### config.mk
export PLATFORM = ihp-sg13g2
export DESIGN_NAME = mem_port_arbiter
export DESIGN_NICKNAME = d
export VERILOG_FILES = /design/src/rtl/mem_arb_pkg.sv /design/src/rtl/mem_arb_wait_cnt.sv /design/src/rtl/mem_port_arbiter.sv
export SDC_FILE = /design/constraint.sdc
export NUM_CORES = 1
export LEC_CHECK = 0
export BUFFER_PORTS_ARGS = -buffer_cell sg13g2_buf_2
export CELL_PAD_IN_SITES_DETAIL_PLACEMENT = 2
export CELL_PAD_IN_SITES_GLOBAL_PLACEMENT = 2
export CORE_MARGIN = 18
export CORE_UTILIZATION = 29
export CTS_CLUSTER_SIZE = 8
export DETAILED_ROUTE_END_ITERATION = 6
export PLACE_DENSITY = 0.87
export SLEW_MARGIN = 20
export SYNTH_ARGS = -nofsm -noshare
export SYNTH_HDL_FRONTEND = slang
export SYNTH_SLANG_ARGS = --single-unit
### constraint.sdc
create_clock -name clk -period 1.1 [get_ports clk]
set_input_delay 0.22 -clock clk [delete_from_list [all_inputs] [get_ports clk]]
set_output_delay 0.22 -clock clk [all_outputs]
set_load 0.05 [all_outputs]
### src/rtl/mem_arb_pkg.sv
// Shared types and constants for the SRAM port arbiter: FSM states, the
// MEM-stage control encoding and which requester owns the current access.
package mem_arb_pkg;

    typedef enum logic [2:0] {
        ST_IDLE,
        ST_RD,
        ST_WR_SETUP,
        ST_WR_PULSE,
        ST_WR_HOLD,
        ST_DONE
    } arb_state_e;

    typedef enum logic {
        PORT_IF,
        PORT_ME
    } port_sel_e;

    localparam logic [1:0] MEMCTL_NONE  = 2'b00;
    localparam logic [1:0] MEMCTL_READ  = 2'b01;
    localparam logic [1:0] MEMCTL_WRITE = 2'b10;
    localparam logic [1:0] MEMCTL_RSVD  = 2'b11;

    // The reserved code is not a request: it neither starts an access nor stalls.
    function automatic logic is_me_req(input logic [1:0] ctrl);
        return (ctrl != MEMCTL_NONE) && (ctrl != MEMCTL_RSVD);
    endfunction

endpackage

### src/rtl/mem_arb_wait_cnt.sv
// 3-bit loadable down-counter that times SRAM strobe widths; zero_o flags
// that the current strobe phase has run its full length.
module mem_arb_wait_cnt (
    input  logic       clk_i,
    input  logic       rst_i,
    input  logic       load_i,
    input  logic [2:0] load_val_i,
    input  logic       dec_i,
    output logic       zero_o
);

    logic [2:0] cnt_q;

    always_ff @(posedge clk_i) begin
        if (rst_i) begin
            cnt_q <= 3'd0;
        end else if (load_i) begin
            cnt_q <= load_val_i;
        end else if (dec_i && (cnt_q != 3'd0)) begin
            cnt_q <= cnt_q - 3'd1;
        end
    end

    assign zero_o = (cnt_q == 3'd0);

endmodule

### src/rtl/mem_port_arbiter.sv
// Shares one asynchronous SRAM between the fetch port and the MEM-stage data
// port; data wins arbitration. Define MEM_ARB_FETCH_BUF_EN for a one-entry fetch buffer.
module mem_port_arbiter
    import mem_arb_pkg::*;
#(
    parameter int ADDR_W      = 16,
    parameter int DATA_W      = 16,
    parameter int WAIT_CYCLES = 1
) (
    input  logic              clk,
    input  logic              rst,
    input  logic              if_req,
    input  logic [ADDR_W-1:0] if_addr,
    output logic [DATA_W-1:0] if_rdata,
    output logic              if_ready,
    input  logic [1:0]        me_ctrl,
    input  logic [ADDR_W-1:0] me_addr,
    input  logic [DATA_W-1:0] me_wdata,
    output logic [DATA_W-1:0] me_rdata,
    output logic              me_ready,
    output logic              stall,
    output logic [ADDR_W-1:0] sram_addr,
    output logic [DATA_W-1:0] sram_dq_o,
    output logic              sram_dq_oe,
    input  logic [DATA_W-1:0] sram_dq_i,
    output logic              sram_ce_n,
    output logic              sram_oe_n,
    output logic              sram_we_n
);

    localparam logic [2:0] WAIT_LD = 3'(WAIT_CYCLES);

    arb_state_e        state_q;
    port_sel_e         sel_q;
    logic [ADDR_W-1:0] addr_q;
    logic [DATA_W-1:0] dq_o_q;
    logic              dq_oe_q;
    logic              ce_n_q;
    logic              oe_n_q;
    logic              we_n_q;
    logic [DATA_W-1:0] if_rdata_q;
    logic [DATA_W-1:0] me_rdata_q;
    logic              if_ready_q;
    logic              me_ready_q;

    logic              me_req;
    logic              cnt_load;
    logic              cnt_dec;
    logic              cnt_zero;
    logic              fb_hit;
    logic [DATA_W-1:0] fb_data;

    assign me_req = is_me_req(me_ctrl);

    // Reload in IDLE for the read strobe and in WR_SETUP for the write pulse.
    assign cnt_load = (state_q == ST_IDLE) || (state_q == ST_WR_SETUP);
    assign cnt_dec  = ((state_q == ST_RD) || (state_q == ST_WR_PULSE)) && !cnt_zero;

    mem_arb_wait_cnt u_wait_cnt (
        .clk_i      (clk),
        .rst_i      (rst),
        .load_i     (cnt_load),
        .load_val_i (WAIT_LD),
        .dec_i      (cnt_dec),
        .zero_o     (cnt_zero)
    );

`ifdef MEM_ARB_FETCH_BUF_EN
    logic              fb_valid_q;
    logic [ADDR_W-1:0] fb_addr_q;
    logic [DATA_W-1:0] fb_data_q;

    assign fb_hit  = fb_valid_q && (fb_addr_q == if_addr);
    assign fb_data = fb_data_q;

    always_ff @(posedge clk) begin
        if (rst) begin
            fb_valid_q <= 1'b0;
            fb_addr_q  <= '0;
            fb_data_q  <= '0;
        end else if ((state_q == ST_RD) && cnt_zero && (sel_q == PORT_IF)) begin
            fb_valid_q <= 1'b1;
            fb_addr_q  <= addr_q;
            fb_data_q  <= sram_dq_i;
        end else if ((state_q == ST_IDLE) && (me_ctrl == MEMCTL_WRITE) && (me_addr == fb_addr_q)) begin
            fb_valid_q <= 1'b0;
        end
    end
`else
    assign fb_hit  = 1'b0;
    assign fb_data = '0;
`endif

    always_ff @(posedge clk) begin
        if (rst) begin
            state_q    <= ST_IDLE;
            sel_q      <= PORT_IF;
            addr_q     <= '0;
            dq_o_q     <= '0;
            dq_oe_q    <= 1'b0;
            ce_n_q     <= 1'b1;
            oe_n_q     <= 1'b1;
            we_n_q     <= 1'b1;
            if_rdata_q <= '0;
            me_rdata_q <= '0;
            if_ready_q <= 1'b0;
            me_ready_q <= 1'b0;
        end else begin
            if_ready_q <= 1'b0;
            me_ready_q <= 1'b0;
            case (state_q)
                ST_IDLE: begin
                    if (me_req) begin
                        sel_q  <= PORT_ME;
                        addr_q <= me_addr;
                        ce_n_q <= 1'b0;
                        if (me_ctrl == MEMCTL_WRITE) begin
                            state_q <= ST_WR_SETUP;
                            dq_o_q  <= me_wdata;
                            dq_oe_q <= 1'b1;
                        end else begin
                            state_q <= ST_RD;
                            oe_n_q  <= 1'b0;
                        end
                    end else if (if_req && fb_hit) begin
                        state_q    <= ST_DONE;
                        if_rdata_q <= fb_data;
                        if_ready_q <= 1'b1;
                    end else if (if_req) begin
                        state_q <= ST_RD;
                        sel_q   <= PORT_IF;
                        addr_q  <= if_addr;
                        ce_n_q  <= 1'b0;
                        oe_n_q  <= 1'b0;
                    end
                end
                ST_RD: begin
                    if (cnt_zero) begin
                        state_q <= ST_DONE;
                        ce_n_q  <= 1'b1;
                        oe_n_q  <= 1'b1;
                        if (sel_q == PORT_IF) begin
                            if_rdata_q <= sram_dq_i;
                            if_ready_q <= 1'b1;
                        end else begin
                            me_rdata_q <= sram_dq_i;
                            me_ready_q <= 1'b1;
                        end
                    end
                end
                ST_WR_SETUP: begin
                    state_q <= ST_WR_PULSE;
                    we_n_q  <= 1'b0;
                end
                ST_WR_PULSE: begin
                    if (cnt_zero) begin
                        state_q <= ST_WR_HOLD;
                        we_n_q  <= 1'b1;
                    end
                end
                ST_WR_HOLD: begin
                    state_q    <= ST_DONE;
                    ce_n_q     <= 1'b1;
                    dq_oe_q    <= 1'b0;
                    me_ready_q <= 1'b1;
                end
                ST_DONE: state_q <= ST_IDLE;
                default: state_q <= ST_IDLE;
            endcase
        end
    end

    assign stall      = (if_req && !if_ready_q) || (me_req && !me_ready_q);
    assign if_rdata   = if_rdata_q;
    assign if_ready   = if_ready_q;
    assign me_rdata   = me_rdata_q;
    assign me_ready   = me_ready_q;
    assign sram_addr  = addr_q;
    assign sram_dq_o  = dq_o_q;
    assign sram_dq_oe = dq_oe_q;
    assign sram_ce_n  = ce_n_q;
    assign sram_oe_n  = oe_n_q;
    assign sram_we_n  = we_n_q;

endmodule

# After elaboration in Yosys (flattened, before gate mapping)
# Cells that the tools add are included.
# W data, S select, Z words.
# op_classes
muxes,26
eq_ne,12
n_addsub,1
reduce_logical,32
bitwise,3
# op_table
operator,n
$mux W16,2
$reduce_and A3 Y1,6
$pmux W3 S5,1
$mux W1,13
$mux W3,4
$reduce_bool A2 Y1,6
$ne A2 B2 Y1 const B,4
$pmux W1 S2,4
$eq A3 B2 Y1 const B,2
$logic_not A3 Y1,2
$ne A3 B3 Y1 const B,2
$reduce_bool A3 Y1,2
$logic_and A1 B1 Y1,5
$reduce_and A2 Y1,2
$reduce_and A4 Y1,1
$eq A3 B1 Y1 const B,1
$eq A3 B3 Y1 const B,1
$logic_not A1 Y1,3
$logic_or A1 B1 Y1,3
$not A1 Y1,3
$pmux W1 S3,1
$reduce_or A3 Y1,1
$sub A3 B1 Y3 const B,1
$eq A2 B2 Y1 const B,1
3 further kinds,3
# totals
wordCells,88
output_inout_bits,71
in_bits,69
reg_bits,77

# Longest topological paths before layout
# Gate-level depths: netlist (run 1).
# depth
word_depth,6
depth_mapped,7
depth_no_buf,5

# Modules after synthesis
# A second synthesis (run 1) with hierarchy kept.
# hier_totals
hier_cells,384
hier_area_um2,6642.4
# by_module_without_submodules
module,seq_area_each_um2,n_inst,area_per_inst_um2,cells_per_inst
mem_port_arbiter,3625.2,1,6335.8,365
mem_arb_wait_cnt,147.0,1,306.6,19

# Worst setup path after synthesis (run 1)
# OpenSTA, ideal clock, no wires.
# synth_timing
kind,input-to-output
start,input port me_ctrl[0]
end,output port stall
required_ns,0.880
stages,5
n_path_buf,2
arrival_ns,0.988
setup_slack_ns,-0.108
cell_sequence,xor2_1 buf_2 buf_1 nand2b_1 o21ai_1
# synth_via
elab_chain_len,4
elab_cells_between_ends,5
classes_between,eq/ne: 1; reduce/logical: 4
# synth_rtl
item,line_no,text
from (decl),mem_port_arbiter.sv:16,"input logic [1:0] me_ctrl,"
$ne A2 B2 Y1 or $reduce_bool A2 Y1 (tied branches),mem_arb_pkg.sv:26,return (ctrl != MEMCTL_NONE) && (ctrl != MEMCTL_RSVD);
$logic_and A1 B1 Y1 *,mem_arb_pkg.sv:26,
$logic_and A1 B1 Y1 *,mem_port_arbiter.sv:173,assign stall = (if_req && !if_ready_q) || (me_req && !me_ready_q);
$logic_or A1 B1 Y1 *,mem_port_arbiter.sv:173,
to (decl),mem_port_arbiter.sv:21,"output logic stall,"
# Mark *: on every way between the ends. The rest lies on a longest branch, timed or not.

# Final worst setup path (run 1)
# layout_timing
start,register u_wait_cnt.cnt_q[0]
end,"register me_rdata_q[5], in the netlist me_rdata[5]"
# layout_via
elab_chain_len,2
# layout_rtl
item,line_no,text
from (decl),mem_arb_wait_cnt.sv:12,logic [2:0] cnt_q;
from (signal assigned),mem_arb_wait_cnt.sv:18,cnt_q <= load_val_i;
from (signal assigned),mem_arb_wait_cnt.sv:20,cnt_q <= cnt_q - 3'd1;
$logic_not A3 Y1,mem_arb_wait_cnt.sv:24,assign zero_o = (cnt_q == 3'd0);
$reduce_and A3 Y1 (no line),--,
to (signal assigned),mem_port_arbiter.sv:146,me_rdata_q <= sram_dq_i;
to (decl),mem_port_arbiter.sv:42,logic [DATA_W-1:0] me_rdata_q;
# No other way between the ends.
# A chain may end at the register's enable or synchronous reset.

==> results.yml, run 1 <==
route:
  routedWlPerCell_um: 27.5
  antenna_left: 0
  wirelength_um: 18400
  first_pass_iters: 4
  wl_metal2_um: 10600
  wl_metal4_um: 110
  drt_iter0_drc: 106
  dr_wl_metal3_um: 7630
  routed.top_layer: "Metal5"
  drcViolationCount: 0
  num_vias: 3360
  vias_per_cell: 5.04
status:
  failed_checks: "max-fanout violations"
  status: "complete, but fails checks"
critical_path:
  cp-start-kind: "register"
  crit_required_ns: 1.27
  worstPathMaxFanout: 7
  reg2reg_depth: 7
  crit_start: "u_wait_cnt.cnt_q[0]"
  crit_arrival_ns: 1.23
  reg2reg_slack_ns: 0.03
  worstSetupEndpointType: "register"
  path_class: "register to register"
  r2r-end: "me_rdata[5]"
  reg2reg_from: "u_wait_cnt.cnt_q[0]"
placement:
  place_area_um2: 8660
  place_congestion: 0.551
  port-buffer-count: 139
  dp.cells: 618
  hpwl_um: 14800
  post-place-ws_ns: -0.0890
synth:
  ys_types: 30
  synth-main-ff-cell: "dfrbpq_1"
  syn_area_um2: 6660
  synth_most_common_cell: "nand2_1"
  avgSynthCellArea_um2: 17.5
  postSynthCellCount: 380
  yosysWarnings: 1
  synth_top_area_share: 0.566
  yosysTopAreaCell: "dfrbpq_1"
  ys_seq_elements: 77
  ys_seq_area_frac: 0.566
  synthTopCellsByCount: "nand2_1, dfrbpq_1, nor2_1"
  synth_area_leaders: "dfrbpq_1, nand2_1, a21oi_1"
timing:
  rsz0062_at_grt: "true"
  max_freq_mhz: 938
  period_needed_ns: 1.07
  timing.hold.ws_ns: 0.0941
  maxSlewHeadroom: 0.899
  drv_slew: 0
  tightest_slew_ns: 0.253
  clock_skew_ns: 0.00400
  post-route-period-util: 0.969
  hold_viol_final: 0
  worst_slack_ns: 0.0339
  drv_fanout: 1
  setup_viol: 0
clock_network:
  cts_tree: "done"
  h-tree-depth: 4
  cts_buffer_depth: 2
  cts_num_sinks: 77
  cts_made_buffers: 17
  clk_latency_ns: 0.30
  cts-root-buf: "buf_8"
  clk_pin_slew_worst_paths_ns: 0.03
final_layout:
  antenna_cells: 0
  n_fill_cell: 1486
  finalNonFillerCells: 667
  syn2layout_area_growth_pct: 48.0
  final_nets: 723
  final_area_um2: 9860
  final_util: 0.442
  drive_gt1_frac: 0.385
global_route:
  grt_start_max_net_pins: 17
  grt_pass1_vias: 3828
  grt-ovfl-total: 0
  antenna_found_initial: 0
  grt_first_pass_wirelength_um: 27900
  grt_usage: 0.0703
floorplanning:
  die_area_um2: 35200
  num_rows: 39
  initial_utilization: 0.299
  coreArea_um2: 22300
  ios: 140
  die-height_um: 188
  fp.dieW_um: 188
  n_tap_cell: 0
pwr:
  ir_worst_vdd_mv: 14.0
  power_density_nw_per_um2: 1040
  leakage_nw: 824
min_path:
  min_from: "me_wdata[1]"
  hold_class: "primary input to register"
  holdPathEnd: "sram_dq_o[1]"
  min_path_cells: 3
run:
  maxCapViolations: 0
## critical path, stage by stage (launching register included)
cell	delay (ns)
dfrbpq_2	0.20
nor3_2	0.11
nand3_1	0.11
buf_2	0.13
or2_2	0.17
buf_8	0.10
nand2_1	0.06
a21oi_2	0.07
## worst max path at each step
stage                               to  cells after the start  slack, ns
final                      me_rdata[5]                      7       0.03
after global routing         sram_oe_n                      6      -0.03
after CTS                  me_rdata[7]                      7      0.004
after detailed placement  sram_addr[7]                      7      -0.09
after global placement    me_rdata[10]                      7      -0.08
after floorplan           me_rdata[10]                      7      0.003
## cell type report
class / instances / area (um2) / share of cell area
repair buffers: 203 / 1920 / 0.195
flip-flops and latches: 77 / 3780 / 0.383
inverters: 7 / 41.7 / 0.00423
tie cells: 77 / 559 / 0.0567
multi-input cells: 271 / 2710 / 0.275
clock inverters: 3 / 16.3 / 0.00166
clock buffers: 29 / 836 / 0.0849
## state kept, by name (all words and copies together) (netlist names)
| name | flops |
|---|---|
| if_rdata | 16 |
| me_rdata | 16 |
| sram_addr | 16 |
| sram_dq_o | 16 |
| state_q | 3 |
| u_wait_cnt.cnt_q | 3 |
| if_ready | 1 |
| me_ready | 1 |
| sel_q | 1 |
| sram_ce_n | 1 |
| sram_dq_oe | 1 |
| sram_oe_n | 1 |
| sram_we_n | 1 |
## where the power goes
group | switching (mW) | internal (mW) | total, mW
Clock | 0.978 | 2.31 | 3.28
Combinational | 1.56 | 0.899 | 2.46
Sequential | 0.170 | 4.35 | 4.53
## layout by cell type, fill, tap and decap left out, drive strengths merged, types with 8 or more instances in the layout
cell	n
buf	232
nand2	105
tiehi	77
dfrbpq	77
a21oi	54
nor2	41
nor3	22
mux2	17
inv	10
o21ai	8
## routing by layer
| layer | GRT usage | up-vias |
|---|---|---|
| Metal1 | - | 1806 |
| Metal3 | 0.104 | 24 |
| Metal4 | 0 | 2 |
| Metal2 | 0.188 | 1528 |
| Metal5 | 0 | - |
## stage by stage
| stage | TNS [ns] | power (mW) |
|---|---|---|
| floorplan | 0 | 6.00 |
| global placement | -2.05 | 6.75 |
| finish | 0 | 10.3 |
| global route | -0.213 | 10.7 |
| detailed placement | -2.79 | 6.84 |
| CTS | 0 | 10.3 |
## timing repair
action	in CTS	in global routing
resized for setup	7	40
setup buffers	9	12
setup endpoints to repair	35	49
pin swaps	3	21
hold buffers	0	0
## logic make-up after synthesis
kind of cell	count (synthesis)	synth area share
AO/OA/AOI/OAI	68	0.112
XOR/XNOR	1	0.00218
buffers and inverters	31	0.0436
flip-flops	77	0.566
multiplexers	17	0.0463
other	1	0.00109
AND/OR/NAND/NOR	185	0.228
No activity file was read; power rests on OpenSTA's default activity.
==> run 2: changes to the inputs <==
- CORE_ASPECT_RATIO: default -> 0.6
- MAX_ROUTING_LAYER: default -> Metal4
- RECOVER_POWER: default -> 25
==> results.yml, run 2 (synthesis gave the netlist of run 1 again) <==
timing:
  post-route-period-util: 0.966
  setup_viol: 0
  hold_viol_final: 0
  max_freq_mhz: 941
  rsz0062_at_grt: "true"
  drv_slew: 0
  period_needed_ns: 1.06
  maxSlewHeadroom: 0.895
  worst_slack_ns: 0.0376
  drv_fanout: 1
  clock_skew_ns: 0.00462
  tightest_slew_ns: 0.264
  tns_ns: 0
  timing.hold.ws_ns: 0.100
final_layout:
  final_common_cell: "buf_2"
  n_fill_cell: 1461
  antenna_cells: 0
  finalNonFillerCells: 664
  regArea_um2: 3780
  most-common-layout-cells: "buf_2, tiehi, dfrbpq_1, nand2_1, buf_1"
  drive_gt1_frac: 0.386
  final_area_um2: 9880
  final_util: 0.446
  syn2layout_area_growth_pct: 48.4
  multi_input_area_um2: 2680
  final_nets: 720
placement:
  hpwl_um: 14900
  dp.cells: 621
  place_congestion: 0.734
  place_area_um2: 8660
  port-buffer-count: 139
  post-place-ws_ns: -0.0858
clock_network:
  clk_latency_ns: 0.29
  cts_tree: "done"
  cts-root-buf: "buf_8"
  h-tree-depth: 4
  ctsHoldBuffers: 0
  cts_num_sinks: 77
  cts_made_buffers: 17
  clk_pin_slew_worst_paths_ns: 0.03
  cts_buffer_depth: 2
floorplanning:
  die-height_um: 153
  coreArea_um2: 22200
  fp.dieW_um: 232
  die_area_um2: 35500
  num_rows: 30
  ios: 140
  n_tap_cell: 0
  initial_utilization: 0.301
global_route:
  grt_pass1_vias: 3898
  grt_first_pass_wirelength_um: 28400
  grt_start_max_net_pins: 17
  grt-ovfl-total: 0
  antenna_found_initial: 0
  grt_usage: 0.0971
critical_path:
  slowest_stage: "buf_4"
  worstPathMaxFanout: 3
  crit_chain: "buf_2, xor2_1, buf_2, nand2b_1, o21ai_1, buf_4"
  max_stage_delay_ns: 0.16
  reg2reg_slack_ns: 0.05
  crit_required_ns: 0.88
  cp-start-kind: "primary input"
  crit_arrival_ns: 0.84
  path_buf_inv: 3
  critPathMostFrequentCell: "buf_2"
  worstSetupEndpointType: "primary output"
  r2r-end: "me_rdata[10]"
  reg2reg_from: "u_wait_cnt.cnt_q[0]"
  cp_top_family: "buffers and inverters"
  path_class: "primary input to primary output"
  reg2reg_depth: 7
route:
  wl_metal4_um: 263
  wirelength_um: 18500
  antenna_left: 0
  first_pass_iters: 4
  drt_iter0_drc: 111
  drcViolationCount: 0
  wl_metal2_um: 10100
  routedWlPerCell_um: 27.9
  vias_per_cell: 5.10
  dr_wl_metal3_um: 8180
  num_vias: 3385
pwr:
  leakage_nw: 817
  switching_share: 0.263
  power_frac_comb: 0.240
  power_density_nw_per_um2: 1040
  pwr-share-seq: 0.440
  clkPwrFrac: 0.321
  p_total_mw: 10.3
  p_int_mw: 7.58
  ir_worst_vdd_mv: 17.4
  power_switching_mw: 2.71
min_path:
  min_from: "me_wdata[8]"
  hold_class: "primary input to register"
  min_path_cells: 3
  holdPathEnd: "sram_dq_o[8]"
run:
  maxCapViolations: 0
status:
  failed_checks: "max-fanout violations"
  status: "complete, but fails checks"
-- run 2: cell types whose count changed in the layout (fill, tap and decap cells not counted), sizes merged --
cell  change
buf       -3
-- run 2: final cells by class --
cell class | count | share of cell area
sequential | 77 | 0.383
multi-input combinational | 271 | 0.272
tie | 77 | 0.0565
inverter | 7 | 0.00386
clock buffer | 29 | 0.0846
clock inverter | 3 | 0.00165
timing repair buffer | 200 | 0.199
-- run 2: worst min-delay path, cell delays in order --
cell     delay (ns)
buf_2          0.06
nand2_1        0.03
a21oi_1        0.05
-- run 2: power by group through the flow --
stage          clock network, mW  logic [mW]  registers (mW)
5_1_grt                     3.51        2.68            4.56
6_report                    3.30        2.46            4.52
3_3_place_gp                   0        2.19            4.54
2_1_floorplan                  0       0.906            5.10
3_5_place_dp                   0        2.27            4.55
4_1_cts                     3.38        2.32            4.52
-- run 2: worst max path at each step --
| stage | from | to | depth (start not counted) |
|---|---|---|---|
| floorplan | u_wait_cnt.cnt_q[0] | me_rdata[10] | 7 |
| global placement | me_ctrl[0] | sram_addr[13] | 7 |
| detailed placement | me_ctrl[1] | sram_addr[14] | 7 |
| CTS | state_q[0] | sram_addr[7] | 5 |
| global route | state_q[2] | sram_addr[2] | 5 |
| finish | me_ctrl[0] | stall | 6 |
-- run 2: metal layers --
layer   GRT usage  vias to the layer above  share of wire
Metal4          0                        0          0.014
Metal1          -                     1796              -
Metal3      0.113                       27           0.44
Metal5          -                        -              0
Metal2      0.173                     1562           0.54
-- run 2: what timing repair did --
action	4_1_cts	5_1_grt
resized for setup	9	48
endpoints found under the setup margin	32	59
endpoints found under the hold margin	0	0
setup buffers	2	9
pin swaps	2	18
==> run 3: changes to the inputs <==
- ABC_AREA: default -> 1
- CORE_UTILIZATION: 29 -> 28
- PLACE_DENSITY: 0.87 -> 0.86
- SLEW_MARGIN: 20 -> 25
==> results.yml, run 3 <==
status:
  status: "complete, but fails checks"
  failed_checks: "max-fanout violations, negative setup slack"
placement:
  port-buffer-count: 139
  hpwl_um: 15000
  place_area_um2: 8450
  dp.cells: 628
  place_congestion: 0.668
floorplanning:
  die-height_um: 153
  ios: 140
  die_area_um2: 35300
  num_rows: 30
  coreArea_um2: 22000
  initial_utilization: 0.290
  fp.dieW_um: 231
  n_tap_cell: 0
route:
  antenna_left: 0
  vias_per_cell: 5.16
  wirelength_um: 19100
  first_pass_iters: 4
  routedWlPerCell_um: 28.0
  wl_metal4_um: 222
  wl_metal2_um: 11200
  num_vias: 3509
  dr_wl_metal3_um: 7590
  drt_iter0_drc: 138
  drcViolationCount: 0
global_route:
  grt_start_max_net_pins: 17
  grt_usage: 0.100
  antenna_found_initial: 0
  grt-ovfl-total: 0
  grt_first_pass_wirelength_um: 28900
  grt_pass1_vias: 3960
timing:
  post-route-period-util: 1.01
  rsz0062_at_grt: "true"
  hold_viol_final: 0
  period_needed_ns: 1.11
  drv_slew: 0
  worst_slack_ns: -0.0148
  maxSlewHeadroom: 0.905
  tightest_slew_ns: 0.239
  clock_skew_ns: 0.00897
  drv_fanout: 1
  tns_ns: -0.0715
  setup_viol: 9
  max_freq_mhz: 897
synth:
  synth_area_leaders: "dfrbpq_1, a21oi_1, o21ai_1"
  postSynthCellCount: 382
  avgSynthCellArea_um2: 16.7
  yosysTopAreaCell: "dfrbpq_1"
  syn_area_um2: 6390
  synth_most_common_cell: "a21oi_1"
  synth-main-ff-cell: "dfrbpq_1"
  ys_seq_area_frac: 0.591
  ys_seq_elements: 77
  yosysWarnings: 1
  ys_types: 24
  synth_top_area_share: 0.591
  synthTopCellsByCount: "a21oi_1, dfrbpq_1, o21ai_1"
pwr:
  leakage_nw: 818
  p_int_mw: 8.41
  power_density_nw_per_um2: 1240
  ir_worst_vdd_mv: 24.5
  clkPwrFrac: 0.261
  power_switching_mw: 3.70
  power_frac_comb: 0.322
  switching_share: 0.306
  pwr-share-seq: 0.417
critical_path:
  path_class: "register to register"
  crit_required_ns: 1.27
  worstSetupEndpointType: "register"
  crit_arrival_ns: 1.29
  worstPathMaxFanout: 8
  cp-start-kind: "register"
final_layout:
  final_nets: 748
  most-common-layout-cells: "buf_2, a21oi_1, tiehi, buf_1, dfrbpq_1"
  syn2layout_area_growth_pct: 53.0
  antenna_cells: 0
  n_fill_cell: 1476
  drive_gt1_frac: 0.285
  finalNonFillerCells: 680
  final_area_um2: 9770
  final_common_cell: "buf_2"
clock_network:
  ctsHoldBuffers: 0
  cts_made_buffers: 17
  cts_num_sinks: 77
  cts-root-buf: "buf_8"
  h-tree-depth: 4
  cts_buffer_depth: 2
  cts_tree: "done"
  clk_latency_ns: 0.30
  clk_pin_slew_worst_paths_ns: 0.03
min_path:
  hold_class: "primary input to register"
run:
  maxCapViolations: 0
[run 3: cell types whose count changed in the layout (fill, tap and decap cells not counted), moves of 5 or more]
cell,before,now
inv_1,10,55
nor3_1,19,3
buf_8,15,10
o21ai_1,8,70
buf_1,48,74
mux2_1,17,0
nor2b_1,1,17
nand2_2,36,7
nor2_1,38,7
buf_2,147,132
nand2_1,69,10
a21oi_1,30,90
buf_16,16,22
a21oi_2,24,1
[run 3: power by group through the flow]
| stage | Sequential (mW) | Clock, mW | Combinational [mW] |
|---|---|---|---|
| 2_1_floorplan | 6.08 | 0 | 1.12 |
| 3_3_place_gp | 5.05 | 0 | 3.16 |
| 3_5_place_dp | 5.09 | 0 | 3.29 |
| 4_1_cts | 5.06 | 3.21 | 3.67 |
| 5_1_grt | 5.12 | 3.32 | 4.20 |
| 6_report | 5.06 | 3.16 | 3.90 |
[run 3: per-stage QoR]
step | hold WS [ns] | worst slack (ns) | power (mW) | util
4_1_cts | 0.111 | -0.0747 | 11.9 | 0.432
6_report | 0.131 | -0.0148 | 12.1 | 0.443
5_1_grt | 0.113 | -0.105 | 12.6 | 0.443
3_5_place_dp | 0.280 | -0.152 | 8.38 | 0.383
3_3_place_gp | 0.275 | -0.0702 | 8.21 | 0.383
2_1_floorplan | 0.270 | -0.0286 | 7.19 | -
[run 3: final cells by class]
cell class | count | area [um2] | share of cell area
Inverter | 57 | 323 | 0.0331
Clock buffer | 17 | 749 | 0.0767
Multi-Input combinational cell | 222 | 2030 | 0.208
Clock inverter | 3 | 16.3 | 0.00167
Timing Repair Buffer | 227 | 2310 | 0.236
Sequential cell | 77 | 3780 | 0.387
Tie cell | 77 | 559 | 0.0572
[run 3: critical path, cell delays in order (launching register included)]
cell      delay (ns)
dfrbpq_2        0.19
inv_4           0.03
nand2_2         0.05
inv_2           0.04
nand2_2         0.05
nor2_2          0.10
buf_1           0.10
nand2_2         0.08
buf_8           0.11
buf_16          0.08
o21ai_1         0.08
a21oi_1         0.06
[run 3: final timing paths]
path / from / end / slack, ns / depth (start not counted)
hold / removal: me_wdata[1] / sram_dq_o[1] / 0.13 / 3
hold reg to reg: if_rdata[15] / if_rdata[15] / 0.28 / 2
setup / recovery: state_q[2] / me_rdata[10] / -0.01 / 11
setup reg to reg: state_q[2] / me_rdata[10] / -0.01 / 11
[run 3: kinds of logic after synthesis]
logic type / Yosys count / synth area share
AOI/OAI and AO/OA: 161 / 0.230
and+or+nand+nor: 60 / 0.0821
other: 1 / 0.00114
DFF: 77 / 0.591
buffers and inverters: 82 / 0.0943
xor gates and xnor gates: 1 / 0.00227
[run 3: timing repair]
item | 4_1_cts | 5_1_grt
resized for setup | 21 | 31
endpoints found under the setup margin | 30 | 56
pin swaps | 9 | 16
setup buffers | 22 | 19
[run 3: routing by layer]
metal,share of wire,vias up,GRT usage
Metal5,0,-,-
Metal4,0.012,0,0.000874
Metal3,0.40,33,0.103
Metal2,0.59,1628,0.196
Metal1,-,1848,-
